<file path="src/rtl/ab_testing.sv">
// Fixed-length xorshift128 engine: captures a seed during reset, runs N_ITER steps, then holds.
// Optional ABT_ZERO_GUARD_EN: an all-zero seed is replaced by the standard xorshift128 constants.
module ab_testing #(
  parameter int unsigned N_ITER = 8,
  parameter int unsigned CNT_W  = 8
) (
  input  logic         clk,
  input  logic         rst,
  input  logic [127:0] S,
  output logic [127:0] outS,
  output logic         finish
);

  typedef enum logic [1:0] {
    StLoad,
    StRun,
    StDone
  } state_e;

  localparam logic [CNT_W-1:0] NIterC = CNT_W'(N_ITER);

  state_e             state_q, state_d;
  logic [31:0]        x_q, y_q, z_q, w_q;
  logic [31:0]        x_d, y_d, z_d, w_d;
  logic [CNT_W-1:0]   cnt_q, cnt_d;
  logic [127:0]       outs_q, outs_d;
  logic               finish_q, finish_d;

  logic [31:0]        seed_x, seed_y, seed_z, seed_w;
  logic [31:0]        step_t, step_w;

  always_comb begin
`ifdef ABT_ZERO_GUARD_EN
    // An all-zero state is a fixed point of xorshift; substitute a known-good seed.
    if (S == '0) begin
      seed_x = 32'h075BCD15;
      seed_y = 32'h159A55E5;
      seed_z = 32'h1F123BB5;
      seed_w = 32'h05491333;
    end else begin
      seed_x = S[31:0];
      seed_y = S[63:32];
      seed_z = S[95:64];
      seed_w = S[127:96];
    end
`else
    seed_x = S[31:0];
    seed_y = S[63:32];
    seed_z = S[95:64];
    seed_w = S[127:96];
`endif
  end

  always_comb begin
    step_t = x_q ^ (x_q << 11);
    step_w = w_q ^ (w_q >> 19) ^ step_t ^ (step_t >> 8);
  end

  always_comb begin
    state_d  = state_q;
    x_d      = x_q;
    y_d      = y_q;
    z_d      = z_q;
    w_d      = w_q;
    cnt_d    = cnt_q;
    outs_d   = outs_q;
    finish_d = finish_q;

    unique case (state_q)
      StLoad: begin
        // Release edge already performs step 1.
        state_d = StRun;
        x_d     = y_q;
        y_d     = z_q;
        z_d     = w_q;
        w_d     = step_w;
        cnt_d   = CNT_W'(1);
      end
      StRun: begin
        if (cnt_q == NIterC) begin
          state_d  = StDone;
          outs_d   = {w_q, z_q, y_q, x_q};
          finish_d = 1'b1;
        end else begin
          x_d   = y_q;
          y_d   = z_q;
          z_d   = w_q;
          w_d   = step_w;
          cnt_d = cnt_q + CNT_W'(1);
        end
      end
      StDone: begin
      end
      default: begin
        state_d = StLoad;
      end
    endcase
  end

  always_ff @(posedge clk) begin
    if (!rst) begin
      state_q  <= StLoad;
      x_q      <= seed_x;
      y_q      <= seed_y;
      z_q      <= seed_z;
      w_q      <= seed_w;
      cnt_q    <= '0;
      outs_q   <= '0;
      finish_q <= 1'b0;
    end else begin
      state_q  <= state_d;
      x_q      <= x_d;
      y_q      <= y_d;
      z_q      <= z_d;
      w_q      <= w_d;
      cnt_q    <= cnt_d;
      outs_q   <= outs_d;
      finish_q <= finish_d;
    end
  end

  assign outS   = outs_q;
  assign finish = finish_q;

endmodule

</file>
<file path="config.mk">
export PLATFORM = ihp-sg13g2
export DESIGN_NAME = ab_testing
export DESIGN_NICKNAME = d
export VERILOG_FILES = /design/src/rtl/ab_testing.sv
export SDC_FILE = /design/constraint.sdc
export NUM_CORES = 1
export LEC_CHECK = 0
export ABC_AREA = 1
export BUFFER_PORTS_ARGS = -buffer_cell sg13g2_buf_2
export CORE_ASPECT_RATIO = 1.75
export CORE_MARGIN = 20
export CORE_UTILIZATION = 61
export CTS_BUF_LIST = sg13g2_buf_2 sg13g2_buf_4 sg13g2_buf_8
export DETAILED_ROUTE_END_ITERATION = 7
export GPL_TIMING_DRIVEN = 0
export HOLD_SLACK_MARGIN = 0.02
export PLACE_DENSITY_LB_ADDON = 0.08
export SYNTH_ARGS = -nofsm -noshare
export SYNTH_HDL_FRONTEND = slang
export SYNTH_SLANG_ARGS = --single-unit
</file>
<file path="constraint.sdc">
create_clock -name clk -period 3.1 [get_ports clk]
set_input_delay 0.155 -clock clk [delete_from_list [all_inputs] [get_ports clk]]
set_output_delay 0.155 -clock clk [all_outputs]
set_load 0.01 [all_outputs]
</file>
<file path="ihp-sg13g2_excerpts/config.mk">
# Some lines of ihp-sg13g2/config.mk
# The design's config.mk overrides what is set with ?=.
export DONT_USE_CELLS += \
sg13g2_lgcp_1 \
sg13g2_sighold \
sg13g2_slgcp_1 \
sg13g2_dfrbp_2
export IO_PLACER_V ?= Metal2
export IO_PLACER_H ?= Metal3
export MIN_ROUTING_LAYER    ?= Metal2
export MAX_ROUTING_LAYER    ?= Metal5
</file>
<file path="ihp-sg13g2_excerpts/tech.lef">
# Some lines of ihp-sg13g2/lef/sg13g2_tech.lef
LAYER Metal1
  TYPE ROUTING ;
  DIRECTION HORIZONTAL ;
  PITCH 0.42 ;
  WIDTH 0.16 ;
END Metal1
LAYER Metal2
  TYPE ROUTING ;
  DIRECTION VERTICAL ;
  PITCH 0.48 ;
  WIDTH 0.20 ;
END Metal2
LAYER Metal3
  TYPE ROUTING ;
  DIRECTION HORIZONTAL ;
  PITCH 0.42 ;
  WIDTH 0.20 ;
END Metal3
LAYER Metal4
  TYPE ROUTING ;
  DIRECTION VERTICAL ;
  PITCH 0.48 ;
  WIDTH 0.20 ;
END Metal4
LAYER Metal5
  TYPE ROUTING ;
  DIRECTION HORIZONTAL ;
  PITCH 0.42 ;
  WIDTH 0.20 ;
END Metal5
# Some lines of ihp-sg13g2/lef/sg13g2_stdcell.lef
SITE CoreSite
  CLASS CORE ;
  SIZE 0.48 BY 3.78 ;
END CoreSite
</file>
<file path="ihp-sg13g2_excerpts/setRC.tcl">
# Some lines of ihp-sg13g2/setRC.tcl
# kohm/um and pF/um, for estimates until the routed wires are extracted.
set_layer_rc -layer Metal2 -resistance 2.53519E-03 -capacitance 1.69121E-04
set_layer_rc -layer Metal3 -resistance 1.54329E-03 -capacitance 1.82832E-04
set_layer_rc -layer Metal4 -resistance 6.31424E-04 -capacitance 1.66454E-04
set_layer_rc -layer Metal5 -resistance 6.84051E-04 -capacitance 8.57431E-05
set_wire_rc -signal -resistance 2.07259E-03 -capacitance 1.73072E-04
set_wire_rc -clock -resistance 2.48603E-03 -capacitance 1.44812E-04
</file>
<file path="ihp-sg13g2_excerpts/cells.lib">
/* Excerpt of the cell library that the flow read, with its values unchanged. It holds, for a
   selection of cell families, the type with the most instances after synthesis of run 1. It also
   covers part of the worst setup path after synthesis of run 1. Some of that path's arcs have their
   delay table, with only the index points near the path's slews and loads. Further tables are
   examples, with their first few index points only. Everything else is left out. */
/* ihp-sg13g2/lib/sg13g2_stdcell_typ_1p20V_25C.lib */
library (sg13g2_stdcell_typ_1p20V_25C) {
  delay_model : table_lookup;
  capacitive_load_unit (1,pf);
  leakage_power_unit : "1pW";
  time_unit : "1ns";
  voltage_unit : "1V";
  nom_temperature : 25;
  nom_voltage : 1.2;
  operating_conditions (sg13g2_stdcell_typ_1p20V_25C) {
    process : 1;
    temperature : 25;
    voltage : 1.2;
  }
  power_lut_template (POWER_7x7ds1) {
    variable_1 : input_transition_time;
    variable_2 : total_output_net_capacitance;
  }
  lu_table_template (TIMING_DELAY_7x7ds1) {
    variable_1 : input_net_transition;
    variable_2 : total_output_net_capacitance;
  }
  power_lut_template (passive_POWER_7x1ds1) {
    variable_1 : input_transition_time;
  }
  cell (sg13g2_a21oi_1) {
    area : 9.072;
    cell_leakage_power : 114.477;
    pin (Y) {
      direction : "output";
      function : "!((A1*A2)+B1)";
    }
    pin (A1) {
      direction : "input";
      capacitance : 0.00301392;
    }
    pin (A2) {
      direction : "input";
      capacitance : 0.00304949;
    }
    pin (B1) {
      direction : "input";
      capacitance : 0.00287829;
    }
  }
  cell (sg13g2_buf_16) {
    area : 45.36;
    pin (X) {
      direction : "output";
      function : "A";
      timing () {
        related_pin : "A";
        timing_sense : positive_unate;
        timing_type : combinational;
        cell_rise (TIMING_DELAY_7x7ds1) {
          index_1 ("0.0186, 0.0966");
          index_2 ("0.001, 0.3744");
          values ( \
            "0.0559696, 0.129942", \
            "0.09361, 0.168776" \
          );
        }
      }
    }
    pin (A) {
      direction : "input";
      capacitance : 0.0170499;
    }
  }
  cell (sg13g2_buf_4) {
    area : 14.5152;
    pin (X) {
      direction : "output";
      function : "A";
      timing () {
        related_pin : "A";
        timing_sense : positive_unate;
        timing_type : combinational;
        cell_fall (TIMING_DELAY_7x7ds1) {
          index_1 ("0.0186, 0.0966");
          index_2 ("0.001, 0.0936");
          values ( \
            "0.0624446, 0.126646", \
            "0.0998451, 0.165055" \
          );
        }
      }
    }
    pin (A) {
      direction : "input";
      capacitance : 0.00370215;
    }
  }
  cell (sg13g2_dfrbpq_1) {
    area : 48.9888;
    cell_leakage_power : 510.516;
    pin (Q) {
      direction : "output";
      function : "IQ";
      timing () {
        related_pin : "CLK";
        timing_sense : non_unate;
        timing_type : rising_edge;
        cell_rise (TIMING_DELAY_7x7ds1) {
          index_1 ("0.0186, 0.0966");
          index_2 ("0.001, 0.0234");
          values ( \
            "0.156312, 0.221556", \
            "0.193883, 0.259702" \
          );
        }
      }
    }
    pin (CLK) {
      direction : "input";
      capacitance : 0.00276968;
      internal_power () {
        rise_power (passive_POWER_7x1ds1) {
          index_1 ("0.0186, 0.0966, 0.174");
          values ( \
            "0.0110468, 0.0106605, 0.0106869" \
          );
        }
      }
    }
    pin (D) {
      direction : "input";
      capacitance : 0.00141962;
    }
    pin (RESET_B) {
      direction : "input";
      capacitance : 0.00508666;
    }
    ff (IQ,IQN) {
      clear : "RESET_B'";
      clocked_on : "CLK";
      next_state : "D";
    }
  }
  cell (sg13g2_inv_1) {
    area : 5.4432;
    cell_leakage_power : 63.0032;
    pin (Y) {
      direction : "output";
      function : "!(A)";
      timing () {
        related_pin : "A";
        timing_sense : negative_unate;
        timing_type : combinational;
        cell_fall (TIMING_DELAY_7x7ds1) {
          index_1 ("0.0186, 0.0966");
          index_2 ("0.001, 0.0234");
          values ( \
            "0.0198838, 0.0721482", \
            "0.0396842, 0.11785" \
          );
        }
      }
    }
    pin (A) {
      direction : "input";
      capacitance : 0.00286745;
    }
  }
  cell (sg13g2_inv_8) {
    area : 18.144;
    pin (Y) {
      direction : "output";
      function : "!(A)";
      timing () {
        related_pin : "A";
        timing_sense : negative_unate;
        timing_type : combinational;
        cell_rise (TIMING_DELAY_7x7ds1) {
          index_1 ("0.0186, 0.0966, 0.174");
          index_2 ("0.001, 0.1872");
          values ( \
            "0.0163317, 0.0846279", \
            "0.0300496, 0.127015", \
            "0.0366033, 0.160663" \
          );
        }
      }
    }
    pin (A) {
      direction : "input";
      capacitance : 0.0224507;
    }
  }
  cell (sg13g2_nand2_1) {
    area : 7.2576;
    cell_leakage_power : 81.2456;
    pin (Y) {
      direction : "output";
      function : "!(A*B)";
      timing () {
        related_pin : "A";
        timing_sense : negative_unate;
        timing_type : combinational;
        cell_fall (TIMING_DELAY_7x7ds1) {
          index_1 ("0.0186, 0.0966");
          index_2 ("0.001, 0.0234");
          values ( \
            "0.0301493, 0.124142", \
            "0.0529312, 0.165599" \
          );
        }
      }
      internal_power () {
        related_pin : "B";
        rise_power (POWER_7x7ds1) {
          index_1 ("0.0186, 0.0966, 0.174");
          index_2 ("0.001, 0.0234");
          values ( \
            "0.00191815, 0.00206323", \
            "0.00176814, 0.00192937", \
            "0.00188254, 0.00186873" \
          );
        }
      }
    }
    pin (A) {
      direction : "input";
      capacitance : 0.00288593;
    }
    pin (B) {
      direction : "input";
      capacitance : 0.00297812;
    }
  }
  cell (sg13g2_nor2_2) {
    area : 10.8864;
    pin (Y) {
      direction : "output";
      function : "!(A+B)";
      timing () {
        related_pin : "B";
        timing_sense : negative_unate;
        timing_type : combinational;
        cell_fall (TIMING_DELAY_7x7ds1) {
          index_1 ("0.0186, 0.0966");
          index_2 ("0.001, 0.0234, 0.039");
          values ( \
            "0.0197571, 0.0476104, 0.0650549", \
            "0.0386333, 0.0870498, 0.10944" \
          );
        }
      }
    }
    pin (A) {
      direction : "input";
      capacitance : 0.00580332;
    }
    pin (B) {
      direction : "input";
      capacitance : 0.00560432;
    }
  }
  cell (sg13g2_o21ai_1) {
    area : 9.072;
    cell_leakage_power : 126.64;
    pin (Y) {
      direction : "output";
      function : "!((A1+A2)*B1)";
    }
    pin (A1) {
      direction : "input";
      capacitance : 0.00337155;
    }
    pin (A2) {
      direction : "input";
      capacitance : 0.0033406;
    }
    pin (B1) {
      direction : "input";
      capacitance : 0.00320963;
    }
  }
}
</file>
Cells and area after synthesis of run 1, for the excerpt's cell types
instances and area
  cell type                      number  total area (sq um)
  nand2_1                        351     2547.4
  dfrbpq_1                       267     13080.0
  inv_1                          165     898.1
  o21ai_1                        142     1288.2
  a21oi_1                        137     1242.9
  buf_4                          17      246.8
  nor2_2                         5       54.4
  buf_16                         1       45.4
  inv_8                          1       18.1
  types not in the excerpt (13)  327     3453.0
  total                          1413    22874.3

Worst setup path after synthesis of run 1, arc by arc
Ideal clock, no wire load.

start of the path
  path type = register to register
  launch clock arrival = 0.0000 ns

arcs
  cell type  timing arc  edges       input transition (ns)  fanout  load (pF)  cell delay (ns)  arrival at the output (ns)
  dfrbpq_1   CLK->Q      rise->rise  0.0000                 4       0.0121     0.1796           0.1796
  inv_1      A->Y        rise->fall  0.0597                 1       0.0055     0.0434           0.2230
  nor2_2     B->Y        fall->rise  0.0309                 1       0.0029     0.0404           0.2633
  nand2_1    A->Y        rise->fall  0.0336                 1       0.0055     0.0540           0.3173
  nor2_2     B->Y        fall->rise  0.0457                 3       0.0116     0.0729           0.3902
  nor2_2     B->Y        rise->fall  0.0696                 8       0.0283     0.0799           0.4700
  nor2_2     B->Y        fall->rise  0.0634                 7       0.0224     0.1154           0.5854
  nand2_2    A->Y        rise->fall  0.1132                 1       0.0036     0.0582           0.6437
  buf_4      A->X        fall->fall  0.0405                 7       0.0389     0.0993           0.7430
  inv_8      A->Y        fall->rise  0.0445                 9       0.0493     0.0411           0.7841
  buf_8      A->X        rise->rise  0.0367                 10      0.0437     0.0814           0.8655
  buf_16     A->X        rise->rise  0.0357                 10      0.0568     0.0753           0.9408
  nand2_2    A->Y        rise->fall  0.0288                 1       0.0029     0.0347           0.9755
  nand2_1    B->Y        fall->rise  0.0258                 1       0.0014     0.0301           1.0055

end of the path
  arrival = 1.0055 ns
  required time = 2.9823 ns
  setup slack = 1.9767 ns

==> flow_metrics.env, run 1 <==
export IMPL_cts_buffers=43
export IMPL_finalCriticalPeriod_ps=2000
export IMPL_tap_cells=0
export IMPL_start_util_pct=61.9
export IMPL_hp_class="primary input to register"
export IMPL_p_int_w=0.00659
export IMPL_nFillCells=1679
export IMPL_worst_path_max_fanout=8
export IMPL_drt_first_pass_iters=5
export IMPL_path_cells="nor2_2, nand2_1, nor2_2, nor2_2, nor2_2, nor2_1, buf_4, buf_1, buf_4, buf_1, nand2_1, nand3_1"
export IMPL_die_w_um=186
export IMPL_dr_wl_metal3_um=25300
export IMPL_switchingPower_w=0.00169
export IMPL_finClkSkew_ps=14.9
export IMPL_clock_latency_ps=290
export IMPL_metal2_length_um=30900
export IMPL_hold_viol=0
export IMPL_overflow=0
export IMPL_worstSetupPathType="register to register"
export IMPL_drive_gt1_share_pct=16.9
export IMPL_fin_tns_setup_ps=0
export IMPL_fp_dieH_um=296
export IMPL_path_clk_slew_ps=30
export IMPL_root_buffer="buf_8"
export IMPL_maxCapViolCount=0
export IMPL_wl_per_cell_um=29.8
export IMPL_final_common_cell="nand2_1"
export IMPL_rsz0062_at_grt="no"
export IMPL_grt_total_usage_pct=14.8
export IMPL_max_stage_delay_ps=250
export IMPL_critPathSlowestCell="buf_1"
export IMPL_synth_seq_cells=267
export IMPL_drv_fanout=0
export IMPL_ios=259
export IMPL_nets=2197
export IMPL_drc_errors=0
export IMPL_fmax_mhz=501
export IMPL_grt_pass1_vias=11469
export IMPL_end_kind="register"
export IMPL_final_cell_mix="351 x nand2_1, 267 x dfrbpq_1, 267 x tiehi"
export IMPL_ant_nets=0
export IMPL_synth_top_area_share_pct=57.2
export IMPL_top_layer="Metal5"
export IMPL_finalCritPeriodShare_pct=64.4
export IMPL_io_buffer_count=257
export IMPL_relSlewSlack_pct=83.8
export IMPL_cts_tree="built"
export IMPL_htree_levels=3
export IMPL_utilization_pct=78.3
export IMPL_finalMaxSlewViolations=0
export IMPL_arrival_ps=2160
export IMPL_synth_largest_area_cell="dfrbpq_1"
export IMPL_worst_slew_pin_transition_ps=407
export IMPL_wl_metal4_um=5640
export IMPL_vias=11718
export IMPL_postCtsSetupBuffers=0
export IMPL_wirelength_um=61800
export IMPL_area_delta_synth_final_pct=26.5
export IMPL_via_per_inst=5.66
export IMPL_post_cts_resized=0
export IMPL_synth_seq_area_share_pct=57.2
export IMPL_cp_common_cell="nor2_2"
export IMPL_die_area_sq_um=55200
export IMPL_grt_start_max_net_pins=9
export IMPL_gp_congestion=0.563
export IMPL_status="finished, final reports clean"
export IMPL_hpwl_um=51500
export IMPL_ir_drop_mv=9.39
export IMPL_synthCells=1413
export IMPL_synth_area_sq_um=22900
export IMPL_combPwrFrac_pct=10.8
export IMPL_yosys_warnings=1
export IMPL_drt_first_iter_violations=893
export IMPL_finalSetupViolations=0
export IMPL_required_ps=3260
export IMPL_crit_family="buffers and inverters"
export IMPL_antenna_found_initial=0
export IMPL_pwr_share_seq_pct=64.3
export IMPL_ys_types=22
export IMPL_power_frac_clock_pct=24.9
export IMPL_clk_path_buf_depth=3
export IMPL_powerDensity_nw_per_um2=286
export IMPL_power_switching_share_pct=20.4
export IMPL_postSynthAreaPerCell_sq_um=16.2
export IMPL_critPathBufInv=4
export IMPL_start_kind="register"
export IMPL_synth_area_top_cells="dfrbpq_1 57%, nand2_1 11%, o21ai_1 5.6%"
export IMPL_leakagePower_nw=657
export IMPL_n_antenna_cell=0
export IMPL_holdBufCountCts=0
export IMPL_rows=67
export IMPL_core_area_sq_um=37000
export IMPL_grt_first_pass_wirelength_um=89000
export IMPL_numClockSinks=267
[tightest hold or removal path: stages]
cell     delay (ps)
buf_2            50
a22oi_1          60
nand2_1          30
[worst paths after layout]
path	start	endpoint	slack, ps	cells after the start
min	S[72]	z_q[8]	70	3
max reg2reg	cnt_q[0]	y_q[4]	1100	12
max	cnt_q[0]	y_q[4]	1100	12
min reg2reg	outS[28]	outS[28]	280	2
[power by group through the flow]
stage | Clock [W] | Combinational, W | Sequential [W]
finish | 0.00206 | 0.000897 | 0.00532
global route | 0.00217 | 0.000976 | 0.00534
CTS | 0.00205 | 0.000873 | 0.00531
detailed placement | 0 | 0.000864 | 0.00536
global placement | 0 | 0.000820 | 0.00535
floorplan | 0 | 0.000617 | 0.00521
[cell type report]
class	count	area [sq um]	share of cell area (%)
Multi-Input combinational cell	887	7990	27.6
Clock inverter	1	10.9	0.0376
Inverter	166	916	3.17
Buffer	92	887	3.07
Timing Repair Buffer	343	2960	10.2
Clock buffer	49	1160	4.00
Sequential cell	267	13100	45.2
Tie cell	267	1940	6.70
[per-layer routing]
layer,GRT usage (%),vias to the layer above
Metal1,-,5808
Metal2,38.1,5340
Metal3,21.2,562
Metal4,1.51,8
Metal5,0,-
[sequential cells by signal (all words and copies together) (netlist names)]
| signal | cells |
|---|---|
| z_q | 32 |
| x_q | 32 |
| cnt_q | 8 |
| finish | 1 |
| y_q | 32 |
| outS | 128 |
| state_q | 2 |
| w_q | 32 |
[through the flow]
stage / power (W) / instance area [sq um] / worst slack, ps / hold WS [ps] / std cells
finish: 0.00828 / 28900 / 1100 / 68.6 / 2072
global route: 0.00849 / 28900 / 966 / 37.7 / 2072
CTS: 0.00824 / 28900 / 1130 / 41.8 / 2072
detailed placement: 0.00622 / 27800 / 1160 / 278 / 2022
global placement: 0.00617 / 27100 / 1490 / 275 / 1936
floorplan: 0.00583 / 24800 / 1980 / 270 / 1679
[cells in the mapped netlist]
cell type	number
a21oi_1	137
a22oi_1	43
and2_1	1
buf_1	66
buf_16	1
buf_2	5
buf_4	17
buf_8	3
dfrbpq_1	267
inv_1	165
inv_8	1
nand2_1	351
nand2_2	11
nand3_1	81
nor2_1	15
nor2_2	5
nor2b_1	5
nor3_1	5
o21ai_1	142
tiehi	1
xnor2_1	86
xor2_1	5
[cells by family after synthesis]
| group | synth area share (%) |
|---|---|
| AND/OR/NAND/NOR | 16.0 |
| other | 0.0317 |
| AO/OA/AOI/OAI | 13.1 |
| XOR/XNOR | 5.77 |
| flip-flops | 57.2 |
| buffers and inverters | 7.88 |
No activity file was read; power rests on OpenSTA's default activity.
==> run 2: changes to the inputs <==
- CORE_UTILIZATION: 61 -> 51
- clock period: 3.1 -> 1.8 ns (I/O delays scaled with it)
==> flow_metrics.env, run 2 (synthesis results as in run 1) <==
export IMPL_globalRoute_busiestLayer="Metal2"
export IMPL_switchingPower_w=0.00297
export IMPL_leakagePower_nw=1030
export IMPL_gr_usage_metal3_pct=19.0
export IMPL_critPathBufInv=5
export IMPL_die_area_sq_um=64100
export IMPL_required_ps=1970
export IMPL_core_area_sq_um=44100
export IMPL_area_delta_synth_final_pct=35.1
export IMPL_powerDensity_nw_per_um2=468
export IMPL_finClkSkew_ps=12.7
export IMPL_wl_per_cell_um=30.5
export IMPL_ant_nets=0
export IMPL_hold_viol=0
export IMPL_worst_slew_pin_transition_ps=398
export IMPL_reg2reg_slack_ps=110
export IMPL_drive_gt1_share_pct=16.8
export IMPL_start_kind="register"
export IMPL_status="finished, final reports clean"
export IMPL_numClockSinks=267
export IMPL_p_int_w=0.0115
export IMPL_worstSetupPathType="register to register"
export IMPL_grtUsagemetal2_pct=35.3
export IMPL_wl_metal4_um=5180
export IMPL_finalPower_w=0.0145
export IMPL_start_util_pct=51.9
export IMPL_finalMaxSlewViolations=0
export IMPL_path_cells="nor2_2, nand2_1, nor2_2, nor2_2, nor2_2, nand2_2, buf_4, inv_8, buf_2, buf_8, buf_1, nand2_1, nand3_1"
export IMPL_drt_first_pass_iters=5
export IMPL_fp_dieH_um=320
export IMPL_combPwrFrac_pct=11.9
export IMPL_via_per_inst=5.59
export IMPL_hpwl_um=53200
export IMPL_final_cell_mix="343 x nand2_1, 270 x buf_2, 267 x dfrbpq_1, 267 x tiehi, 165 x inv_1"
export IMPL_power_frac_clock_pct=24.7
export IMPL_antenna_found_initial=0
export IMPL_ios=259
export IMPL_gp_congestion=0.560
export IMPL_overflow=0
export IMPL_end_kind="register"
export IMPL_grt_first_pass_wirelength_um=94600
export IMPL_clock_latency_ps=300
export IMPL_metal2_length_um=34600
export IMPL_max_stage_delay_ps=210
export IMPL_finalCritPeriodShare_pct=93.7
export IMPL_crit_family="simple AND/OR/NAND/NOR gates"
export IMPL_cts_tree="built"
export IMPL_hp_class="primary input to register"
export IMPL_use_metal4_pct=1.61
export IMPL_maxCapViolCount=0
export IMPL_dr_wl_metal3_um=27000
export IMPL_worstHoldPathCells=3
export IMPL_grt_total_usage_pct=13.5
export IMPL_drv_fanout=0
export IMPL_critPathSlowestCell="dfrbpq_1"
export IMPL_tap_cells=0
export IMPL_whs_ps=47.3
export IMPL_grt_pass1_vias=11980
export IMPL_arrival_ps=1860
export IMPL_drc_errors=0
export IMPL_reg2reg_depth=13
export IMPL_n_antenna_cell=0
export IMPL_post_place_cells=2020
export IMPL_grt_start_max_net_pins=11
export IMPL_io_buffer_count=257
export IMPL_worst_path_max_fanout=8
export IMPL_fmax_mhz=593
export IMPL_ir_drop_mv=9.45
export IMPL_clk_path_buf_depth=3
export IMPL_vias=12250
export IMPL_finalSetupViolations=0
export IMPL_nets=2316
export IMPL_cts_buffers=43
export IMPL_path_clk_slew_ps=30
export IMPL_htree_levels=3
export IMPL_rows=73
export IMPL_wirelength_um=66800
export IMPL_final_cells=2191
export IMPL_setup_ws_ps=113
export IMPL_largest_register_ff_count=128
export IMPL_critical_path_cell_count=13
export IMPL_final_common_cell="nand2_1"
export IMPL_drt_first_iter_violations=915
export IMPL_root_buffer="buf_8"
export IMPL_pwr_share_seq_pct=63.4
export IMPL_post_place_ws_ps=-212
export IMPL_power_switching_share_pct=20.6
export IMPL_finalCriticalPeriod_ps=1690
export IMPL_utilization_pct=70.1
export IMPL_relSlewSlack_pct=84.1
export IMPL_die_w_um=200
export IMPL_cp_common_cell="nor2_2"
run 2: worst paths after layout:
| kind | to | start |
|---|---|---|
| max reg2reg | x_q[27] | cnt_q[0] |
| min reg2reg | outS[18] | outS[18] |
| min | w_q[10] | S[106] |
| max | x_q[27] | cnt_q[0] |
run 2: power by group through the flow:
stage	combinational (W)	sequential (W)	clock, W
CTS	0.00167	0.00916	0.00356
global placement	0.00144	0.00923	0
global route	0.00187	0.00920	0.00377
finish	0.00172	0.00916	0.00358
floorplan	0.00106	0.00897	0
detailed placement	0.00150	0.00923	0
run 2: area by class of cell:
| type | instances | area [sq um] |
|---|---|---|
| plain buffers | 92 | 887 |
| clock buffers | 49 | 1160 |
| clock inverters | 1 | 10.9 |
| fillers | 2095 | 13200 |
| inverters | 166 | 916 |
| multi-input cells | 887 | 8010 |
| flip-flops and latches | 267 | 13100 |
| tie cells | 267 | 1940 |
| repair buffers | 462 | 4900 |
run 2: repair_timing:
item / CTS / global route
pin swaps: 0 / 3
endpoints found under the setup margin: 119 / 127
hold endpoints to repair: 114 / 2
hold buffers: 114 / 2
setup buffers: 0 / 3
resized for setup: 5 / 15
run 2: worst register-to-register path, stage by stage (launching register included):
cell and delay (ps):
dfrbpq_1 210, nor2_2 80, nand2_1 70, nor2_2 100, nor2_2 110, nor2_2 140
nand2_2 70, buf_4 110, inv_8 40, buf_2 190, buf_8 130, buf_1 180
nand2_1 100, nand3_1 60
run 2: stage by stage:
stage | instance area [sq um] | setup TNS [ps]
6_report | 30900 | 0
5_1_grt | 30900 | -0.00733
4_1_cts | 30800 | -176
3_5_place_dp | 27700 | -5060
3_3_place_gp | 27100 | 0
2_1_floorplan | 24800 | 0
run 2: routing by layer:
layer	vias up	share of wire [%]
Metal1	6052	-
Metal2	5658	52
Metal3	531	40
Metal4	9	7.8
Metal5	-	0.031
==> run 3: changes to the inputs <==
- CORE_ASPECT_RATIO: 1.75 -> not set
- RECOVER_POWER: not set -> 50
==> flow_metrics.env, run 3 (synthesis results as in run 1) <==
export IMPL_status="finished, final reports clean"
export IMPL_hp_class="primary input to register"
export IMPL_numClockSinks=267
export IMPL_fin_tns_setup_ps=0
export IMPL_cts_tree="built"
export IMPL_finalCriticalPeriod_ps=1680
export IMPL_pwr_share_seq_pct=63.5
export IMPL_clock_latency_ps=300
export IMPL_hold_end="z_q[15]"
export IMPL_fp_dieH_um=252
export IMPL_vias=11839
export IMPL_switchingPower_w=0.00293
export IMPL_finalSetupViolations=0
export IMPL_worst_path_max_fanout=8
export IMPL_core_area_sq_um=43900
export IMPL_worst_r2r_endpoint="y_q[13]"
export IMPL_ios=259
export IMPL_p_int_w=0.0115
export IMPL_root_buffer="buf_8"
export IMPL_largest_register_ff_count=128
export IMPL_ir_drop_mv=14.7
export IMPL_hpwl_um=51700
export IMPL_die_area_sq_um=63400
export IMPL_drc_errors=0
export IMPL_nFillCells=2174
export IMPL_start_util_pct=52.1
export IMPL_end_kind="register"
export IMPL_final_cell_mix="351 x nand2_1, 274 x buf_1, 267 x dfrbpq_1, 267 x tiehi, 165 x inv_1"
export IMPL_wirelength_um=64600
export IMPL_tap_cells=0
export IMPL_relSlewSlack_pct=85.4
export IMPL_cts_buffers=43
export IMPL_worstSetupPathType="register to register"
export IMPL_arrival_ps=1850
export IMPL_rows=55
export IMPL_leakagePower_nw=1020
export IMPL_grt_start_max_net_pins=11
export IMPL_final_common_cell="nand2_1"
export IMPL_min_from="S[79]"
export IMPL_clk_path_buf_depth=3
export IMPL_power_switching_share_pct=20.3
export IMPL_power_frac_clock_pct=24.8
export IMPL_path_clk_slew_ps=30
export IMPL_nets=2306
export IMPL_n_antenna_cell=0
export IMPL_gp_congestion=0.561
export IMPL_reg2reg_depth=14
export IMPL_seq_area_sq_um=13100
export IMPL_finalMaxSlewViolations=0
export IMPL_whs_ps=45.6
export IMPL_multi_input_area_sq_um=7990
export IMPL_grt_first_pass_wirelength_um=93700
export IMPL_maxCapViolCount=0
export IMPL_start_kind="register"
export IMPL_finalCritPeriodShare_pct=93.5
export IMPL_worstHoldPathCells=3
export IMPL_hold_viol=0
export IMPL_drive_gt1_share_pct=10.7
export IMPL_powerDensity_nw_per_um2=473
export IMPL_combPwrFrac_pct=11.7
export IMPL_die_w_um=252
export IMPL_via_per_inst=5.43
export IMPL_io_buffer_count=257
export IMPL_timing_rr_start="cnt_q[3]"
export IMPL_antenna_found_initial=0
export IMPL_fmax_mhz=594
export IMPL_reg2reg_slack_ps=120
export IMPL_finClkSkew_ps=14.8
export IMPL_drt_first_iter_violations=759
export IMPL_required_ps=1960
export IMPL_htree_levels=3
export IMPL_drv_fanout=0
export IMPL_ant_nets=0
export IMPL_grt_total_usage_pct=13.4
export IMPL_drt_first_pass_iters=5
export IMPL_grt_pass1_vias=12114
export IMPL_area_delta_synth_final_pct=33.1
export IMPL_worst_slew_pin_transition_ps=367
export IMPL_wl_per_cell_um=29.6
export IMPL_overflow=0
run 3: changes by cell type in the layout (fill, tap and decap cells not counted), sizes merged:
cell / change
buf: +2
dlygate4sd3: -12
run 3: power groups by stage:
stage	Combinational, W	Sequential [W]	Clock (W)
final	0.00169	0.00914	0.00357
after global routing	0.00186	0.00917	0.00377
after detailed placement	0.00149	0.00920	0
after global placement	0.00144	0.00920	0
after CTS	0.00164	0.00913	0.00355
after floorplan	0.00106	0.00897	0
run 3: final cells by class:
cell class,count,share of cell area (%)
sequential,267,42.9
multi-input combinational,887,26.2
timing repair buffer,452,14.7
tie,267,6.36
clock buffer,49,3.79
inverter,166,3.01
buffer,92,2.92
clock inverter,1,0.0357
run 3: critical path, cell delays in order (launching register included):
cell and delay [ps]:
dfrbpq_1 200, inv_1 50, nor2_2 40, nand2_1 60, nor2_2 90, nor2_2 100
nor2_2 160, nand2_2 70, buf_4 110, inv_8 30, buf_2 170, buf_4 150
buf_1 160, nand2_1 90, nand3_1 50
run 3: worst max path at each step:
stage | slack, ps | cells past startpoint | end | start
after global routing | -6 | 14 | y_q[17] | cnt_q[3]
after detailed placement | -100 | 15 | z_q[20] | cnt_q[3]
after floorplan | 680 | 13 | z_q[14] | cnt_q[3]
final | 120 | 14 | y_q[13] | cnt_q[3]
after global placement | 190 | 9 | outS[63] | cnt_q[3]
after CTS | 1 | 15 | z_q[16] | cnt_q[3]
run 3: repair_timing:
item | CTS | global route
hold buffers | 101 | 3
setup buffers | 0 | 5
hold endpoints to repair | 101 | 3
setup endpoints to repair | 116 | 138
gates cloned | 0 | 0
gates resized for setup | 4 | 10
pin swaps | 0 | 1
run 3: per-layer routing:
layer / track usage, % / up-vias / routed length [um]
Metal3: 21.5 / 407 / 29200
Metal2: 32.5 / 5405 / 32200
Metal1: - / 6019 / -
Metal5: 0.0608 / - / 157
Metal4: 0.643 / 8 / 3010
run 3: through the flow:
step           area, sq um  instances  power (W)  setup WS, ps  util, %
2_1_floorplan        24800       1679     0.0100           677        -
3_3_place_gp         27100       1936     0.0106           186     61.8
3_5_place_dp         27800       2021     0.0107          -102     63.2
4_1_cts              30600       2172     0.0143          1.15     69.6
5_1_grt              30500       2181     0.0148         -6.23     69.4
6_report             30500       2181     0.0144           117     69.4
